### config.mk
export PLATFORM = ihp-sg13g2
export DESIGN_NAME = alien_formation
export DESIGN_NICKNAME = d
export VERILOG_FILES = /design/src/rtl/alien_formation.sv
export SDC_FILE = /design/constraint.sdc
export NUM_CORES = 1
export LEC_CHECK = 0
export BUFFER_PORTS_ARGS = -buffer_cell sg13g2_buf_2
export CAP_MARGIN = 5
export CELL_PAD_IN_SITES_DETAIL_PLACEMENT = 1
export CELL_PAD_IN_SITES_GLOBAL_PLACEMENT = 1
export CORE_ASPECT_RATIO = 1.25
export CORE_UTILIZATION = 26
export DETAILED_ROUTE_END_ITERATION = 10
export PLACE_DENSITY_LB_ADDON = 0.1
export SYNTH_ARGS = -nofsm -noshare
export SYNTH_HDL_FRONTEND = slang
export SYNTH_SLANG_ARGS = --single-unit
### constraint.sdc
create_clock -name Clk -period 2.8 [get_ports Clk]
set_clock_uncertainty 0.15 [all_clocks]
set_input_delay 0.7 -clock Clk [delete_from_list [all_inputs] [get_ports Clk]]
set_output_delay 0.7 -clock Clk [all_outputs]
set_load 0.005 [all_outputs]
### src/rtl/alien_formation.sv
// Invader formation: marches 3x5 aliens sideways, descends at the screen edges,
// removes aliens on kill requests and parks dead ones off-screen for the mapper.
module alien_formation #(
    parameter int COLS     = 5,
    parameter int ROWS     = 3,
    parameter int ALIEN_W  = 24,
    parameter int ALIEN_H  = 16,
    parameter int GAP_X    = 16,
    parameter int GAP_Y    = 12,
    parameter int X_START  = 100,
    parameter int Y_START  = 40,
    parameter int STEP_X   = 2,
    parameter int STEP_Y   = 8,
    parameter int X_MIN    = 0,
    parameter int X_MAX    = 639,
    parameter int Y_LIMIT  = 440,
    parameter int MOVE_DIV = 4
) (
    input  logic                   Clk,
    input  logic                   Reset,
    input  logic                   frame_clk,
    input  logic                   kill,
    input  logic [3:0]             kill_idx,
    output logic [9:0]             AlienX      [ROWS*COLS],
    output logic [9:0]             AlienY      [ROWS*COLS],
    output logic [9:0]             Alien_sizeX [ROWS*COLS],
    output logic [9:0]             Alien_sizeY [ROWS*COLS],
    output logic [ROWS*COLS-1:0]   alive,
    output logic                   all_dead,
    output logic                   invaded
);
    localparam int N     = ROWS * COLS;
    localparam int PX    = ALIEN_W + GAP_X;
    localparam int PY    = ALIEN_H + GAP_Y;
    localparam int DIV_W = (MOVE_DIV > 1) ? $clog2(MOVE_DIV) : 1;

    localparam logic signed [11:0] XMAX_S = 12'(X_MAX);
    localparam logic signed [11:0] XMIN_S = 12'(X_MIN);
    localparam logic signed [11:0] YLIM_S = 12'(Y_LIMIT);

    typedef enum logic {MARCH, HALTED} state_t;

    state_t             state;
    logic [9:0]         org_x, org_y;
    logic               dir;
    logic [DIV_W-1:0]   div_cnt;
    logic [2:0]         sync;
    logic               tick;

    logic [COLS-1:0]    col_alive;
    logic [ROWS-1:0]    row_alive;
    int                 cmin, cmax, rmax;
    logic signed [11:0] right_sum, left_sum, bottom_sum;
    logic               descend;

    // sync[0..1] is the synchronizer, sync[2] the edge-detect history
    assign tick     = sync[1] & ~sync[2];
    assign all_dead = (alive == '0);

    always_comb begin
        col_alive = '0;
        row_alive = '0;
        for (int i = 0; i < N; i++) begin
            if (alive[i]) begin
                col_alive[i % COLS] = 1'b1;
                row_alive[i / COLS] = 1'b1;
            end
        end
        cmin = 0;
        cmax = 0;
        rmax = 0;
        for (int c = COLS - 1; c >= 0; c--)
            if (col_alive[c]) cmin = c;
        for (int c = 0; c < COLS; c++)
            if (col_alive[c]) cmax = c;
        for (int r = 0; r < ROWS; r++)
            if (row_alive[r]) rmax = r;
    end

    // Edge sums are done in 12-bit signed so a step past 0 or 1023 cannot wrap
    always_comb begin
        right_sum  = 12'(org_x) + 12'(cmax * PX + ALIEN_W - 1 + STEP_X);
        left_sum   = 12'(org_x) + 12'(cmin * PX) - 12'(STEP_X);
        bottom_sum = 12'(org_y) + 12'(STEP_Y + rmax * PY + ALIEN_H - 1);
        descend    = dir ? (left_sum < XMIN_S) : (right_sum > XMAX_S);
    end

    always_ff @(posedge Clk) begin
        if (Reset) begin
            sync    <= '0;
            org_x   <= 10'(X_START);
            org_y   <= 10'(Y_START);
            dir     <= 1'b0;
            div_cnt <= '0;
            alive   <= '1;
            state   <= MARCH;
            invaded <= 1'b0;
        end else begin
            sync <= {sync[1:0], frame_clk};
            if (kill && int'(kill_idx) < N)
                alive[kill_idx] <= 1'b0;
            case (state)
                MARCH: begin
                    if (all_dead) begin
                        state <= HALTED;
                    end else if (tick) begin
                        if (div_cnt != DIV_W'(MOVE_DIV - 1)) begin
                            div_cnt <= div_cnt + DIV_W'(1);
                        end else begin
                            div_cnt <= '0;
                            if (descend) begin
                                org_y <= org_y + 10'(STEP_Y);
                                dir   <= ~dir;
                                if (bottom_sum >= YLIM_S) begin
                                    invaded <= 1'b1;
                                    state   <= HALTED;
                                end
                            end else if (dir) begin
                                org_x <= org_x - 10'(STEP_X);
                            end else begin
                                org_x <= org_x + 10'(STEP_X);
                            end
                        end
                    end
                end
                default: ;
            endcase
        end
    end

    for (genvar i = 0; i < N; i++) begin : g_alien
        assign AlienX[i]      = alive[i] ? org_x + 10'((i % COLS) * PX) : 10'h3FF;
        assign AlienY[i]      = alive[i] ? org_y + 10'((i / COLS) * PY) : 10'h3FF;
        assign Alien_sizeX[i] = 10'(ALIEN_W - 1);
        assign Alien_sizeY[i] = 10'(ALIEN_H - 1);
    end
endmodule

==> results of run 1 <==
state kept, by name (all words and copies together) (netlist names):
signal   count
org_y        7
sync         3
state        1
invaded      1
dir          1
org_x        9
div_cnt      2
alive       15
logic make-up after synthesis:
kind of cell	Yosys count	share of synthesized area [%]
compound gates	63	6.89
xor+xnor	32	4.86
buf+inv	441	34.4
flops	39	20.0
mux	3	0.570
other cells	2	0.152
simple gates	382	33.1
worst paths after layout:
path,slack (ps),endpoint
worst max-delay path,250,AlienY[79]
worst min-delay path,110,sync[1]
worst max register to register,560,org_x[8]
worst min register to register,110,sync[1]
cell usage in the layout (no fill, tap or decap), types with 3 or more instances in the layout:
master	count
a21oi_1	16
nand2b_1	58
dfrbpq_1	39
nand3b_1	6
nand2_1	205
a21oi_2	3
nor2_1	27
a22oi_1	4
inv_1	31
buf_2	321
nor3_1	20
tiehi	164
a21o_1	13
and2_1	6
nor2b_1	8
tielo	180
xnor2_1	28
o21ai_1	24
nand4_1	4
xor2_1	4
and3_1	4
nand3_1	23
buf_8	10
buf_1	78
a221oi_1	3
or3_1	8
nor4_1	5
mux2_1	3
critical path: stages, from the launching register on:
cell and delay, ps:
dfrbpq_1 220, buf_1 170, o21ai_1 430, nor2_1 130, xnor2_1 350, nand2_1 120
buf_2 100
power breakdown:
group          switching, mW  total (mW)  internal [mW]
clock network          0.152       0.390          0.237
registers            0.00542       0.729          0.724
logic                  0.150       0.204         0.0539
total                  0.308        1.32           1.01
synth_stat cells:
master and count:
and4_1 1, a221oi_1 3, tielo 1, a21oi_1 16
buf_4 1, buf_1 389, buf_16 1, and3_1 4
a21oi_2 3, and2_1 6, nand3_1 23, nor3_1 20
buf_8 4, or2_1 2, or4_1 2, xor2_1 4
mux2_1 3, and4_2 1, inv_1 30, buf_2 16
dfrbpq_1 39, nand3b_1 6, nand2b_1 58, or3_1 8
a21o_1 13, nor4_1 5, nand2_1 205, a22oi_1 4
nor2b_1 8, tiehi 1, nand4_1 4, xnor2_1 28
nor3_2 2, o21ai_1 24, nor2_1 27
routing by layer:
layer	vias up	wire length, µm	track usage, %
Metal1	2993	-	-
Metal2	2958	20100	22.8
Metal3	53	25600	21.4
Metal4	0	284	0
Metal5	-	0	0
area by class of cell:
type,instances,area [µm²]
fillers,2994,23500
inverters,30,163
clock inverters,1,5.44
flip-flops and latches,39,1910
repair buffers,400,3500
clock buffers,9,212
tie cells,344,2500
multi-input cells,480,4340
stage by stage:
step	hold WS, ps	instance area (µm²)	setup slack [ps]
3_5_place_dp	102	12400	514
2_1_floorplan	96.4	12000	1060
3_3_place_gp	99.0	12400	561
4_1_cts	110	12600	316
5_1_grt	122	12600	154
6_report	107	12600	250
==> impl_results.md, run 1 <==
* Outcome: completed
* Worst Setup End Kind: output pin
* Via count at 6004
* Final core occ at 34.9%
* Post-CTS resize count at 0
* WL per Instance at 35.3 µm
* Synth top area share at 29.6%
* CTS tree: built
* Diode count at 0
* Synth area leaders: buf_1 (30%), dfrbpq_1 (20%), nand2_1 (16%)
* Post-route antenna net violation count at 0
* Minimum clock period at 2550 ps
* CTS max path bufs at 2
* Worst-path maximum fanout at 8
* Vias in the first global route at 6667
* Reg2reg path depth at 8
* Fin nets at 1312
* Die area at 51500 µm²
* Crit path from: org_y[3]
* Final setup TNS at 0 ps
* Tcrit/Tclk final at 91.1%
* Maximum clock rate at 392 MHz
* Relative slew slack at 74.0%
* Fin. Hold Viols at 0
* Core area at 36200 µm²
* Residual DRC count at 0
* 1st-pass router iterations at 4
* Seq cells post-synth at 39
* Tightest Hold Check Type: flip-flop to flip-flop
* DP Cell Count at 1293
* Share of cells above drive strength 1 at 25.9%
* First-pass GRT wire length at 60800 µm
* I/O pin total at 625
* Total track usage at 11.1%
* Unrepaired setup endpoints after global routing: no
* Worst vdd ir at 1.41 mV
* RD Place Congestion at 0.615
* Detailed Place HPWL at 40500 µm
* Clock sink count at 39
* Pwr dens at 105 nW/µm²
* Static Leak at 1390 nW
* Crit Path Category: flip-flop to output pin
* Seq/Total Area, Yosys at 20.0%
* Root buffer cell: buf_8
* Fin cells at 1303
* Post-Syn Area at 9550 µm²
* Antenna violations before repair at 0
* Hold Startpoint: sync[0]
* Grt ovf at 0
* # Taps at 0
* DR vias/cell at 4.61
* Worst-margin pin slew at 652 ps
* Final setup vio count at 0
* CP Data Arrival Time at 1700 ps
* Critical Path RT at 1950 ps
* Largest net degree at the start of global routing at 9
* Port Buffers at 319
* Postcts setup bufs at 0
* Initial core utilization at 26.4%
* H-tree depth at 3
* CTS buffer count at 9
* Area growth, synth to finish at 32.2%
* Max Transition Viols Final at 0
* Worst Hold Path Cells at 1
* Site Rows at 56
* Reg clk slew, reported paths at 30 ps
* Iteration-0 DRC Markers at 210
* Max-fanout violation count at 0
* FF-to-FF Start: alive[13]
* Die Wd at 206 µm
* Hold Buf Count CTS at 0
* Post-synth cell types at 35
* Post-Syn Area per Cell at 9.93 µm²
* Die height at 249 µm
* Clk Latency, worst-skew pair at 170 ps
* Total power at 1.32 mW
* Synth Instances at 962
* Synth warn at 1
* Largest area contributor in the netlist: buf_1
* Worst setup SP type: flip-flop
* Maximum capacitance violations at 0
* WL final at 45900 µm
Power figures use the tool's default switching activity.
==> run 2, diff against run 1 <==
- CORE_ASPECT_RATIO: 1.25 -> unset
- REMOVE_ABC_BUFFERS: unset -> 1
==> impl_results.md, run 2 (synthesis gave the netlist of run 1 again) <==
* Outcome: completed
* Diode count at 0
* Fin. Hold Viols at 0
* Unrepaired setup endpoints after global routing: no
* WL final at 43500 µm
* Reg clk slew, reported paths at 30 ps
* First-pass GRT wire length at 58400 µm
* # Taps at 0
* Detailed Place HPWL at 38400 µm
* CP bufs+invs at 2
* Die area at 51400 µm²
* Site Rows at 50
* Relative slew slack at 81.4%
* Port Buffers at 319
* Final setup vio count at 0
* WL per Instance at 33.6 µm
* RD Place Congestion at 0.625
* Most frequent cells in the layout: buf_2 (321), nand2_1 (205), tielo (180)
* Metal2 WL at 20100 µm
* DR vias/cell at 4.57
* Clock sink count at 39
* Grt ovf at 0
* Postcts setup bufs at 0
* Clk Latency, worst-skew pair at 170 ps
* 1st-pass router iterations at 4
* CP max stage delay at 240 ps
* Worst Setup End Kind: output pin
* Residual DRC count at 0
* Die height at 227 µm
* Largest register FFs at 15
* CTS tree: built
* Hold Buf Count CTS at 0
* Via count at 5929
* Worst-path maximum fanout at 8
* Tightest Hold Check Type: flip-flop to flip-flop
* Maximum capacitance violations at 0
* Total power at 1.33 mW
* Worst setup SP type: flip-flop
* Maximum clock rate at 444 MHz
* Worst vdd ir at 8.09 mV
* Max Transition Viols Final at 0
* Share of cells above drive strength 1 at 25.9%
* Initial core utilization at 26.5%
* Largest net degree at the start of global routing at 9
* Vias in the first global route at 6460
* CTS max path bufs at 2
* Area growth, synth to finish at 31.5%
* Crit path max-delay family: simple AND/OR/NAND/NOR gates
* Max-fanout violation count at 0
* I/O pin total at 625
* Static Leak at 1390 nW
* Top reg by flops: alive
* CTS buffer count at 9
* Tcrit/Tclk final at 80.5%
* Crit Path Category: flip-flop to output pin
* Iteration-0 DRC Markers at 206
* Metal3 WL at 23100 µm
* Antenna violations before repair at 0
* Root buffer cell: buf_8
* Worst-path cell chain: buf_1, nor3_2, and2_1, nor2_1, xnor2_1, nand2_1, buf_2
* Worst-margin pin slew at 466 ps
* Die Wd at 227 µm
* Post-route antenna net violation count at 0
* Core area at 36100 µm²
* Commonest non-fill, non-tap cell in the layout: buf_2
* Final setup TNS at 0 ps
* WL Metal4 at 247 µm
* Post-CTS resize count at 0
* Pwr dens at 106 nW/µm²
* Fin nets at 1305
* Biggest regs: alive (15), org_x (9), org_y (7)
* Total track usage at 10.5%
* Fill cells at 2976
* Critical Path RT at 1950 ps
* Minimum clock period at 2250 ps
* Flop2flop setup slack at 550 ps
* CP Data Arrival Time at 1400 ps
* Cell at the slowest stage of the critical path: nor3_2
* Min Hold Slack at 115 ps
* H-tree depth at 3
## run 2: per-layer routing
layer   up-vias  GRT usage (%)  share of wire, %
Metal5        -              0             0.057
Metal1     2987              -                 -
Metal4        6              0              0.57
Metal3       50           19.8                53
Metal2     2886           22.3                46
## run 2: stage by stage
stage               utilization (%)  area [µm²]  cells  setup slack [ps]
floorplan                         -        8910    893               365
global placement               34.2       12300   1286               638
detailed placement             34.2       12300   1286               580
CTS                            34.8       12600   1296               535
global route                   34.8       12600   1296               410
finish                         34.8       12600   1296               547
## run 2: final cells by class
class	count	area (µm²)	area share, %
inverter	30	163	1.30
clock buffer	9	212	1.69
tie	344	2500	19.9
sequential	39	1910	15.2
timing repair buffer	393	3430	27.3
multi-input combinational	480	4340	34.6
clock inverter	1	5.44	0.0433
## run 2: final timing paths
path,depth (start not counted),to,from
setup / recovery,7,AlienX[19],org_x[5]
hold / removal,1,sync[1],sync[0]
setup reg to reg,10,org_x[5],org_x[5]
hold reg to reg,1,sync[1],sync[0]
## run 2: report_power, final
group          switching [mW]  internal, mW
clock                   0.159         0.237
combinational           0.150        0.0537
sequential            0.00644         0.723
total                   0.316          1.01
## run 2: worst reg2reg max path: stages, from the launching register on
cell and delay (ps):
dfrbpq_1 230, buf_1 170, nor3_2 240, or4_1 170
a221oi_1 70, a221oi_1 350, buf_1 240, buf_2 140
buf_1 130, nand3_1 100, a21o_1 130
